--- config.mk ---
export PLATFORM = asap7
export DESIGN_NAME = i2c_target_regs
export DESIGN_NICKNAME = d
export VERILOG_FILES = /design/src/rtl/i2c_target_regs.sv
export SDC_FILE = /design/constraint.sdc
export NUM_CORES = 1
export LEC_CHECK = 0
export ABC_AREA = 0
export ABC_CLOCK_PERIOD_IN_PS = 680
export BUFFER_PORTS_ARGS = -buffer_cell BUFx4_ASAP7_75t_R
export CORE_UTILIZATION = 35
export CORNER = TC
export CTS_CLUSTER_SIZE = 40
export DETAILED_ROUTE_END_ITERATION = 8
export PLACE_DENSITY = 0.59
export SYNTH_ARGS = -nofsm -noshare
export SYNTH_HDL_FRONTEND = slang
export SYNTH_SLANG_ARGS = --single-unit
--- constraint.sdc ---
# times in ps, capacitances in fF
create_clock -name core_clk -period 680 [get_ports core_clk]
set_input_delay 136 -clock core_clk [delete_from_list [all_inputs] [get_ports core_clk]]
set_output_delay 136 -clock core_clk [all_outputs]
set_load 2 [all_outputs]
--- src/rtl/i2c_target_regs.sv ---
// ---------------------------------------------------------------------------
// i2c_target_regs
//
// I2C target (slave) with a small byte-wide register file. It sits on the
// open-drain SDA/SCL wires next to the master and answers transfers that
// carry address TARGET_ADDR:
//   write : START, {addr,0}, pointer byte, data bytes..., STOP
//   read  : START, {addr,1}, data bytes (from reg[ptr]...), master NACK, STOP
// The pointer persists across transfers and wraps modulo DEPTH. SCL is
// never driven; SDA is only ever pulled low through sda_oe.
//
// Parameters
//   TARGET_ADDR  7-bit bus address this target answers to
//   DEPTH        number of 8-bit registers (power of two, 2..256)
//
// Ports
//   core_clk   in   sole clock, at least 8x the SCL frequency
//   PRESETn    in   asynchronous active-low reset
//   scl_i      in   SCL as seen on the wire
//   sda_i      in   SDA as seen on the wire
//   sda_oe     out  1 = pull SDA low, 0 = release
//   wr_strobe  out  one-cycle pulse when a data byte lands in the register file
//   wr_addr    out  register index for wr_strobe
//   wr_data    out  byte for wr_strobe
//   busy       out  1 from an address match until STOP or a START for
//                   another target
//
// Build option
//   I2C_TARGET_GLITCH_FILTER_EN  when defined, a 3-sample majority filter
//   follows each synchronizer: single-cycle pulses are suppressed and the
//   sampling latency grows by two core_clk cycles.
// ---------------------------------------------------------------------------
module i2c_target_regs #(
  parameter logic [6:0] TARGET_ADDR = 7'h50,
  parameter int         DEPTH       = 8,
  localparam int        AW          = $clog2(DEPTH)
) (
  input  logic          core_clk,
  input  logic          PRESETn,
  input  logic          scl_i,
  input  logic          sda_i,
  output logic          sda_oe,
  output logic          wr_strobe,
  output logic [AW-1:0] wr_addr,
  output logic [7:0]    wr_data,
  output logic          busy
);

  localparam logic [3:0] S_IDLE     = 4'd0;
  localparam logic [3:0] S_ADDR     = 4'd1;
  localparam logic [3:0] S_ADDR_ACK = 4'd2;
  localparam logic [3:0] S_PTR      = 4'd3;
  localparam logic [3:0] S_PTR_ACK  = 4'd4;
  localparam logic [3:0] S_WR_DATA  = 4'd5;
  localparam logic [3:0] S_WR_ACK   = 4'd6;
  localparam logic [3:0] S_RD_DATA  = 4'd7;
  localparam logic [3:0] S_RD_ACK   = 4'd8;
  localparam logic [3:0] S_IGNORE   = 4'd9;

  localparam logic [AW-1:0] PTR_ONE = 1;

  // -------------------------------------------------------------------------
  // Input conditioning: 2-flop synchronizers (optionally a majority filter),
  // then a one-cycle history for edge and START/STOP detection. Everything
  // resets to 1, the idle bus level, so reset release creates no edges.
  // -------------------------------------------------------------------------
  logic scl_s1_q, scl_s2_q, sda_s1_q, sda_s2_q;
  logic scl_c, sda_c;
  logic scl_prev_q, sda_prev_q;

  // NOTE: every clocked block uses non-blocking assignments so all flops
  // sample the pre-edge values, exactly like the hardware they describe.
  always_ff @(posedge core_clk or negedge PRESETn) begin
    if (!PRESETn) begin
      scl_s1_q <= 1'b1;
      scl_s2_q <= 1'b1;
      sda_s1_q <= 1'b1;
      sda_s2_q <= 1'b1;
    end else begin
      scl_s1_q <= scl_i;
      scl_s2_q <= scl_s1_q;
      sda_s1_q <= sda_i;
      sda_s2_q <= sda_s1_q;
    end
  end

`ifdef I2C_TARGET_GLITCH_FILTER_EN
  logic [2:0] scl_flt_q, sda_flt_q;

  function automatic logic maj3(input logic [2:0] v);
    return (v[0] & v[1]) | (v[0] & v[2]) | (v[1] & v[2]);
  endfunction

  always_ff @(posedge core_clk or negedge PRESETn) begin
    if (!PRESETn) begin
      scl_flt_q <= 3'b111;
      sda_flt_q <= 3'b111;
    end else begin
      scl_flt_q <= {scl_flt_q[1:0], scl_s2_q};
      sda_flt_q <= {sda_flt_q[1:0], sda_s2_q};
    end
  end

  // A new level wins only after it occupies two of the three taps.
  assign scl_c = maj3(scl_flt_q);
  assign sda_c = maj3(sda_flt_q);
`else
  assign scl_c = scl_s2_q;
  assign sda_c = sda_s2_q;
`endif

  always_ff @(posedge core_clk or negedge PRESETn) begin
    if (!PRESETn) begin
      scl_prev_q <= 1'b1;
      sda_prev_q <= 1'b1;
    end else begin
      scl_prev_q <= scl_c;
      sda_prev_q <= sda_c;
    end
  end

  logic scl_rise, scl_fall, start_det, stop_det;
  assign scl_rise  = scl_c & ~scl_prev_q;
  assign scl_fall  = ~scl_c & scl_prev_q;
  // SDA may only move while SCL is high for START/STOP; SCL must be high on
  // both samples so an SCL edge coinciding with an SDA change is not taken.
  assign start_det = scl_c & scl_prev_q & sda_prev_q & ~sda_c;
  assign stop_det  = scl_c & scl_prev_q & ~sda_prev_q & sda_c;

  // -------------------------------------------------------------------------
  // Protocol FSM. Bits are sampled on SCL rising edges; SDA drive changes on
  // SCL falling edges only. bit_cnt runs 0..7 for the byte, 8 between the
  // 8th and 9th rising edges, 9 between the 9th rising and falling edges.
  // -------------------------------------------------------------------------
  logic [3:0]    state_q, state_d;
  logic [3:0]    bit_cnt_q, bit_cnt_d;
  logic [7:0]    shift_q, shift_d;
  logic [AW-1:0] ptr_q, ptr_d;
  logic          rw_q, rw_d;
  logic          sda_oe_q, sda_oe_d;
  logic          busy_q, busy_d;
  logic          wr_strobe_q, wr_strobe_d;
  logic [AW-1:0] wr_addr_q, wr_addr_d;
  logic [7:0]    wr_data_q, wr_data_d;
  logic          mem_we;

  logic [7:0] regs_q [DEPTH];
  logic [7:0] byte_in;
  logic [7:0] rd_byte;

  assign byte_in = {shift_q[6:0], sda_c};
  assign rd_byte = regs_q[ptr_q];

  // NOTE: every variable assigned here gets a default first, so no path
  // leaves it unassigned and no latch is inferred.
  always_comb begin
    state_d     = state_q;
    bit_cnt_d   = bit_cnt_q;
    shift_d     = shift_q;
    ptr_d       = ptr_q;
    rw_d        = rw_q;
    sda_oe_d    = sda_oe_q;
    busy_d      = busy_q;
    wr_strobe_d = 1'b0;
    wr_addr_d   = wr_addr_q;
    wr_data_d   = wr_data_q;
    mem_we      = 1'b0;

    if (stop_det) begin
      state_d   = S_IDLE;
      bit_cnt_d = 4'd0;
      sda_oe_d  = 1'b0;
      busy_d    = 1'b0;
    end else if (start_det) begin
      // busy stays as is until the address byte says who is addressed.
      state_d   = S_ADDR;
      bit_cnt_d = 4'd0;
      sda_oe_d  = 1'b0;
    end else if (scl_rise) begin
      case (state_q)
        S_ADDR, S_PTR, S_WR_DATA: begin
          shift_d   = byte_in;
          bit_cnt_d = bit_cnt_q + 4'd1;
          if (bit_cnt_q == 4'd7) begin
            case (state_q)
              S_ADDR: begin
                if (byte_in[7:1] == TARGET_ADDR) begin
                  state_d = S_ADDR_ACK;
                  rw_d    = byte_in[0];
                  busy_d  = 1'b1;
                end else begin
                  state_d = S_IGNORE;
                  busy_d  = 1'b0;
                end
              end
              S_PTR: begin
                ptr_d   = byte_in[AW-1:0];
                state_d = S_PTR_ACK;
              end
              default: begin
                mem_we      = 1'b1;
                wr_strobe_d = 1'b1;
                wr_addr_d   = ptr_q;
                wr_data_d   = byte_in;
                ptr_d       = ptr_q + PTR_ONE;
                state_d     = S_WR_ACK;
              end
            endcase
          end
        end
        S_ADDR_ACK, S_PTR_ACK, S_WR_ACK: begin
          if (bit_cnt_q == 4'd8) bit_cnt_d = 4'd9;
        end
        S_RD_DATA: begin
          // Left shift so the next bit to drive always sits in shift_q[7].
          shift_d   = {shift_q[6:0], 1'b0};
          bit_cnt_d = bit_cnt_q + 4'd1;
          if (bit_cnt_q == 4'd7) begin
            ptr_d   = ptr_q + PTR_ONE;
            state_d = S_RD_ACK;
          end
        end
        S_RD_ACK: begin
          if (bit_cnt_q == 4'd8) begin
            if (sda_c) state_d = S_IGNORE;   // master NACK ends the read
            else       bit_cnt_d = 4'd9;
          end
        end
        default: ;
      endcase
    end else if (scl_fall) begin
      case (state_q)
        S_ADDR_ACK, S_PTR_ACK, S_WR_ACK: begin
          if (bit_cnt_q == 4'd8) begin
            sda_oe_d = 1'b1;
          end else if (bit_cnt_q == 4'd9) begin
            bit_cnt_d = 4'd0;
            if (state_q == S_ADDR_ACK && rw_q) begin
              // First read bit goes out on the same falling edge that ends ACK.
              state_d  = S_RD_DATA;
              shift_d  = rd_byte;
              sda_oe_d = ~rd_byte[7];
            end else begin
              state_d  = (state_q == S_ADDR_ACK) ? S_PTR : S_WR_DATA;
              sda_oe_d = 1'b0;
            end
          end
        end
        S_RD_DATA: sda_oe_d = ~shift_q[7];
        S_RD_ACK: begin
          if (bit_cnt_q == 4'd8) begin
            sda_oe_d = 1'b0;
          end else if (bit_cnt_q == 4'd9) begin
            state_d   = S_RD_DATA;
            bit_cnt_d = 4'd0;
            shift_d   = rd_byte;
            sda_oe_d  = ~rd_byte[7];
          end
        end
        default: ;
      endcase
    end
  end

  always_ff @(posedge core_clk or negedge PRESETn) begin
    if (!PRESETn) begin
      state_q     <= S_IDLE;
      bit_cnt_q   <= 4'd0;
      shift_q     <= 8'h00;
      ptr_q       <= '0;
      rw_q        <= 1'b0;
      sda_oe_q    <= 1'b0;
      busy_q      <= 1'b0;
      wr_strobe_q <= 1'b0;
      wr_addr_q   <= '0;
      wr_data_q   <= 8'h00;
    end else begin
      state_q     <= state_d;
      bit_cnt_q   <= bit_cnt_d;
      shift_q     <= shift_d;
      ptr_q       <= ptr_d;
      rw_q        <= rw_d;
      sda_oe_q    <= sda_oe_d;
      busy_q      <= busy_d;
      wr_strobe_q <= wr_strobe_d;
      wr_addr_q   <= wr_addr_d;
      wr_data_q   <= wr_data_d;
    end
  end

  // NOTE: the register file is reset explicitly because reads after reset
  // must return 8'h00; this costs a reset net on every storage flop.
  always_ff @(posedge core_clk or negedge PRESETn) begin
    if (!PRESETn) begin
      for (int i = 0; i < DEPTH; i++) regs_q[i] <= 8'h00;
    end else if (mem_we) begin
      regs_q[ptr_q] <= byte_in;
    end
  end

  assign sda_oe    = sda_oe_q;
  assign busy      = busy_q;
  assign wr_strobe = wr_strobe_q;
  assign wr_addr   = wr_addr_q;
  assign wr_data   = wr_data_q;

endmodule

==> impl_metrics.toml, run 1 <==
[die]
initial_utilization_pct = 35.6
die_wd_um = 17.6
coreArea_um2 = 239
io_pins = 18
fp-row-count = 57
design.die.area_um2 = 310
dieHeight_um = 17.6

[placement]
gp_congestion = 0.587
detailedPlacementHpwl_um = 1130
count_of_port_buffers_added_during_placement = 17
placed_cells = 765

[outcome]
status = "complete, no violations"

[drt]
first_pass_iters = 4
remaining_drc_errors = 0
antenna_violating_nets_post_route = 0
vias = 5723
route.detailed.wl_per_inst_um = 2.22
dr.first_iter.drc_count = 171
vias_per_cell = 7.33
final_routed_wirelength_across_all_metal_layers_um = 1730

[timing]
holdWs_ps = 45.7
finalCritPeriodShare_pct = 67.0
timing.final.setup_violations = 0
tns_ps = 0
timing.slew.headroom_pct = 30.0
max_freq_ghz = 2.20
worst-slew-pin-transition_ps = 224
post_layout_minimum_cycle_time_ps = 455
final-max-slew-violation-count = 0
finalHoldViolations = 0
grt_setup_unrepaired = "no"
finClkSkew_ps = 5.94

[clock_tree]
path_clk_slew_ps = 32
ctsHtreeMaxLevel = 3
clkSinkCount = 104
tritoncts = "built"
worst_skew_pair.late_latency_ps = 70
ctsLongestPathBuffers = 2
setup_fix_buffers_added_after_clock_tree_synthesis = 0
clock_tree.root_cell = "BUFx4"
cts-resized-gates = 0
numCtsBuffers = 9
cts.hold.buffers_added = 0

[logic_synthesis]
synth.yosys.seq_area_share_pct = 46.3
synth_adder_area_share_pct = 0
number_of_library_cell_types_mapped_by_synthesis = 37
ys_async_sr_fraction_pct = 100
main_combinational_cell_family_by_area_after_synthesis = "simple AND/OR/NAND/NOR gates"
dominantRegCellSynth = "DFFASRHQNx1"
number_of_warnings_reported_in_the_yosys_synthesis_log = 1
post_synth_and_or_nand_nor_area_fraction_pct = 23.5
syn-instance-count = 581
synth.cell_area_um2 = 85.2
synth.ff_latch_count = 104
synth_xor_area_share_pct = 0.753
avgSynthCellArea_um2 = 0.147
synth_compound_area_share_pct = 21.8

[setup_path]
worst_ep_arrival_time_ps = 508
crit_path_start_kind = "flip-flop"
critical_path_class = "reg -> reg"
endpoint_of_the_most_critical_register_to_register_path = "ptr_q[0]$_DFFE_PN0P_"
critical_path.max_fanout = 26
worst-r2r-cell-count = 5
worst_ep_required_time_ps = 733
setup.worst_path.end_class = "flip-flop"
rr_startpoint = "state_q[3]$_DFFE_PN0P_"
timing.reg2reg.setup_slack_ps = 225

[final_layout]
final_nets = 666
layout.cells.most_common_list = "NAND2x1, DFFASRHQNx1, TIEHIx1, OA21x2, INVx1"
area_growth_syn_to_layout_pct = 8.49
insertedDiodeCount = 0
share_of_final_layout_standard_cells_stronger_than_drive_strength_1_pct = 26.7
layout.cells.non_filler = 781
layout.cells.most_common = "NAND2x1"

[global_route]
wire_length_of_the_first_global_routing_pass_um = 2720
grt.total_usage_pct = 6.90
via_count_of_the_first_global_routing_pass = 5142
gr-total-overflow = 0
grt_start_max_net_pins = 74

[pwr]
p_per_area_nw_per_um2 = 3580
power.static_leakage_uw = 0.0673
ir_drop_worst_case_vdd_mv = 1.19

[flow_run]
max-cap-violations = 0

[hold_path]
worstHoldEndpoint = "scl_c$_DFF_PN1_"
min_from = "scl_s1_q$_DFF_PN1_"
worstHoldPathCells = 1
timing.hold.worst.class = "reg -> reg"
-- cell usage after synthesis, types with 5 or more instances --
cell type	instances	area (um2)
INVx1	40	1.75
BUFx4f	6	0.700
AND2x2	15	1.31
OA21x2	87	8.88
OR3x1	27	2.36
AO32x1	8	0.933
OR4x1	19	1.94
AND3x1	7	0.612
BUFx3	8	0.700
BUFx6f	5	0.729
DFFASRHQNx1	104	39.4
OA22x2	8	1.17
OAI21x1	6	0.700
BUFx2	32	2.33
OA211x2	9	1.05
AO33x2	12	1.75
NAND2x1	130	11.4
AO21x1	10	0.875
AOI21x1	9	1.05
-- power by group --
group          leakage (uW)  total (uW)  internal (uW)  switching, uW
Clock               0.00230         107           36.8           69.8
Sequential           0.0153         139            124           14.8
Combinational        0.0497        85.4           28.6           56.7
Total                0.0673         331            190            141
-- state kept, by name, summed over array words and instances, names as in the netlist, 3 cells and up --
name       count
regs_q        64
shift_q        8
wr_data        8
bit_cnt_q      4
state_q        4
ptr_q          3
wr_addr        3
-- critical path: stages (launching register included) --
cell and delay [ps]:
DFFASRHQNx1 109, INVx1 74, OR4x1 122, OR3x1 80
NAND2x1 20, AND3x1 29
-- worst max path at each step --
stage	from	end	slack (ps)	cells after the start
6_report	state_q[3]$_DFFE_PN0P_	ptr_q[0]$_DFFE_PN0P_	225	5
5_1_grt	state_q[3]$_DFFE_PN0P_	ptr_q[0]$_DFFE_PN0P_	212	5
4_1_cts	state_q[3]$_DFFE_PN0P_	ptr_q[0]$_DFFE_PN0P_	231	5
3_5_place_dp	state_q[3]$_DFFE_PN0P_	ptr_q[0]$_DFFE_PN0P_	236	5
3_3_place_gp	state_q[3]$_DFFE_PN0P_	ptr_q[0]$_DFFE_PN0P_	245	5
2_1_floorplan	bit_cnt_q[0]$_DFFE_PN0P_	regs_q[21]$_DFFE_PN0P_	353	9
-- area by class of cell --
| cell class | count | area, um2 |
|---|---|---|
| Inverter | 40 | 1.76 |
| Clock buffer | 10 | 1.12 |
| Sequential cell | 104 | 39.4 |
| Tie cell | 104 | 4.55 |
| Clock inverter | 6 | 1.08 |
| Multi-Input combinational cell | 384 | 39.2 |
| Fill cell | 1162 | 147 |
| Timing Repair Buffer | 19 | 1.91 |
| Tap cell | 114 | 3.32 |
-- logic make-up (layout without fill, tap and decap cells) --
kind of cell,Yosys count,in the layout
other cells,1,104
flops,104,104
xor+xnor,4,4
buf+inv,92,75
simple gates,219,219
compound gates,161,161
-- layer usage --
metal / track usage [%] / wire [um] / share of wire (%) / up-vias
M1: - / - / - / 2056
M2: 17.4 / 707 / 41 / 3313
M3: 13.3 / 838 / 48 / 333
M4: 1.82 / 164 / 9.5 / 21
M5: 1.34 / 24 / 1.4 / 0
M6: 0 / 0 / 0 / 0
M7: 0 / 0 / 0 / -
-- per-stage QoR --
step | worst slack (ps) | util [%] | total power, uW | cell area, um2
2_1_floorplan | 353 | - | 218 | 89.7
3_3_place_gp | 245 | 37.7 | 227 | 90.2
6_report | 225 | 38.6 | 331 | 92.4
5_1_grt | 212 | 38.6 | 343 | 92.4
3_5_place_dp | 236 | 37.7 | 228 | 90.2
4_1_cts | 231 | 38.6 | 332 | 92.4
Power figures use the tool's default switching activity.
==> run 2: changes to the inputs <==
Settings changed: ABC_CLOCK_PERIOD_IN_PS 680 to 400, PLACE_DENSITY 0.59 to 0.61.
Clock period 680 ps to 400 ps, I/O delays scaled along.
==> impl_metrics.toml, run 2 (same netlist as run 1, synthesis figures left out) <==
[final_layout]
layout.cells.most_common_list = "NAND2x1, DFFASRHQNx1, TIEHIx1, OA21x2, INVx1"
registers.top_by_ff_count = "regs_q"
layout.cells.non_filler = 797
share_of_final_layout_standard_cells_stronger_than_drive_strength_1_pct = 28.4
layout.cells.most_common = "NAND2x1"
area_growth_syn_to_layout_pct = 9.96
max_ffs_per_register = 64
insertedDiodeCount = 0
post-route-cell-area_um2 = 93.7
finish.utilization_pct = 39.1
final_nets = 684

[hold_path]
timing.hold.worst.class = "in -> reg"

[clock_tree]
path_clk_slew_ps = 29
worst_skew_pair.late_latency_ps = 67
setup_fix_buffers_added_after_clock_tree_synthesis = 0
clock_tree.root_cell = "BUFx4"
ctsLongestPathBuffers = 2
numCtsBuffers = 9
ctsHtreeMaxLevel = 3
tritoncts = "built"
cts.hold.buffers_added = 0
cts-resized-gates = 0
clkSinkCount = 104

[drt]
antenna_violating_nets_post_route = 0
vias_per_cell = 7.37
dr.first_iter.drc_count = 151
remaining_drc_errors = 0
final_routed_wirelength_across_all_metal_layers_um = 1740
vias = 5876
first_pass_iters = 4
route.detailed.wl_per_inst_um = 2.18

[timing]
finalHoldViolations = 0
max_freq_ghz = 2.73
finalCritPeriodShare_pct = 91.7
timing.final.setup_violations = 0
post_layout_minimum_cycle_time_ps = 367
grt_setup_unrepaired = "no"
worst-slew-pin-transition_ps = 155
final-max-slew-violation-count = 0
tns_ps = 0
timing.slew.headroom_pct = 51.4
finClkSkew_ps = 4.89
timing.final.ws_setup_ps = 33.1

[setup_path]
worst_ep_arrival_time_ps = 418
critical_path.endpoint = "regs_q[22]$_DFFE_PN0P_"
worst_setup_path_startpoint = "bit_cnt_q[3]$_DFFE_PN0P_"
worst-r2r-cell-count = 5
setup.worst_path.end_class = "flip-flop"
rr_startpoint = "bit_cnt_q[3]$_DFFE_PN0P_"
critical_path_class = "reg -> reg"
worst_ep_required_time_ps = 451
crit_path_start_kind = "flip-flop"
critical_path.max_fanout = 16
endpoint_of_the_most_critical_register_to_register_path = "regs_q[22]$_DFFE_PN0P_"
timing.reg2reg.setup_slack_ps = 33

[placement]
count_of_port_buffers_added_during_placement = 17
detailedPlacementHpwl_um = 1200
pre_cts_slack_ps = 42.1
dpl_cell_area_um2 = 91.8
placed_cells = 783
gp_congestion = 0.567

[die]
dieHeight_um = 17.6
io_pins = 18
coreArea_um2 = 239
design.die.area_um2 = 310
die_wd_um = 17.6
fp-row-count = 57
initial_utilization_pct = 35.6

[global_route]
grt_start_max_net_pins = 55
wire_length_of_the_first_global_routing_pass_um = 2750
grt.total_usage_pct = 6.93
via_count_of_the_first_global_routing_pass = 5213
gr-total-overflow = 0

[pwr]
p_per_area_nw_per_um2 = 5960
ir_drop_worst_case_vdd_mv = 2.22
power.static_leakage_uw = 0.0701

[flow_run]
max-cap-violations = 0

[outcome]
status = "complete, no violations"
## run 2: how the worst min path moves through the flow
stage	cells past startpoint	endpoint	slack (ps)	startpoint
detailed placement	1	scl_c$_DFF_PN1_	48	scl_s1_q$_DFF_PN1_
finish	1	sda_s1_q$_DFF_PN1_	18	sda_i
global route	1	scl_s1_q$_DFF_PN1_	13	scl_i
global placement	1	scl_c$_DFF_PN1_	47	scl_s1_q$_DFF_PN1_
floorplan	1	scl_c$_DFF_PN1_	47	scl_s1_q$_DFF_PN1_
CTS	1	sda_s1_q$_DFF_PN1_	15	sda_i
## run 2: layout make-up
class,count,area [um2]
Fill cell,1138,146
Tap cell,114,3.32
Clock inverter,3,0.525
Multi-Input combinational cell,384,39.2
Inverter,40,1.76
Sequential cell,104,39.4
Timing Repair Buffer,37,3.54
Tie cell,104,4.55
Clock buffer,11,1.30
## run 2: worst max-delay path: stages (launching register included)
cell,delay (ps)
DFFASRHQNx1,80
INVx1,34
OR4x1,68
OR5x1,106
NAND2x1,29
OA21x2,26
## run 2: per-stage QoR
| step | power [uW] | hold slack [ps] |
|---|---|---|
| final | 558 | 17.6 |
| after floorplan | 371 | 46.6 |
| after detailed placement | 396 | 47.9 |
| after CTS | 560 | 15.5 |
| after global placement | 394 | 46.8 |
| after global routing | 578 | 13.4 |
## run 2: routing by layer
metal	vias to the layer above	routed length (um)	GRT usage, %
M3	342	856	13.6
M1	2090	-	-
M2	3422	706	17.5
M5	0	20	1.39
M6	0	0	0
M7	-	0	0
M4	22	153	1.43
## run 2: report_power, final
part,total (uW),switching (uW),internal (uW)
registers,226,14.2,212
logic,165,111,54.0
clock network,167,102,64.7
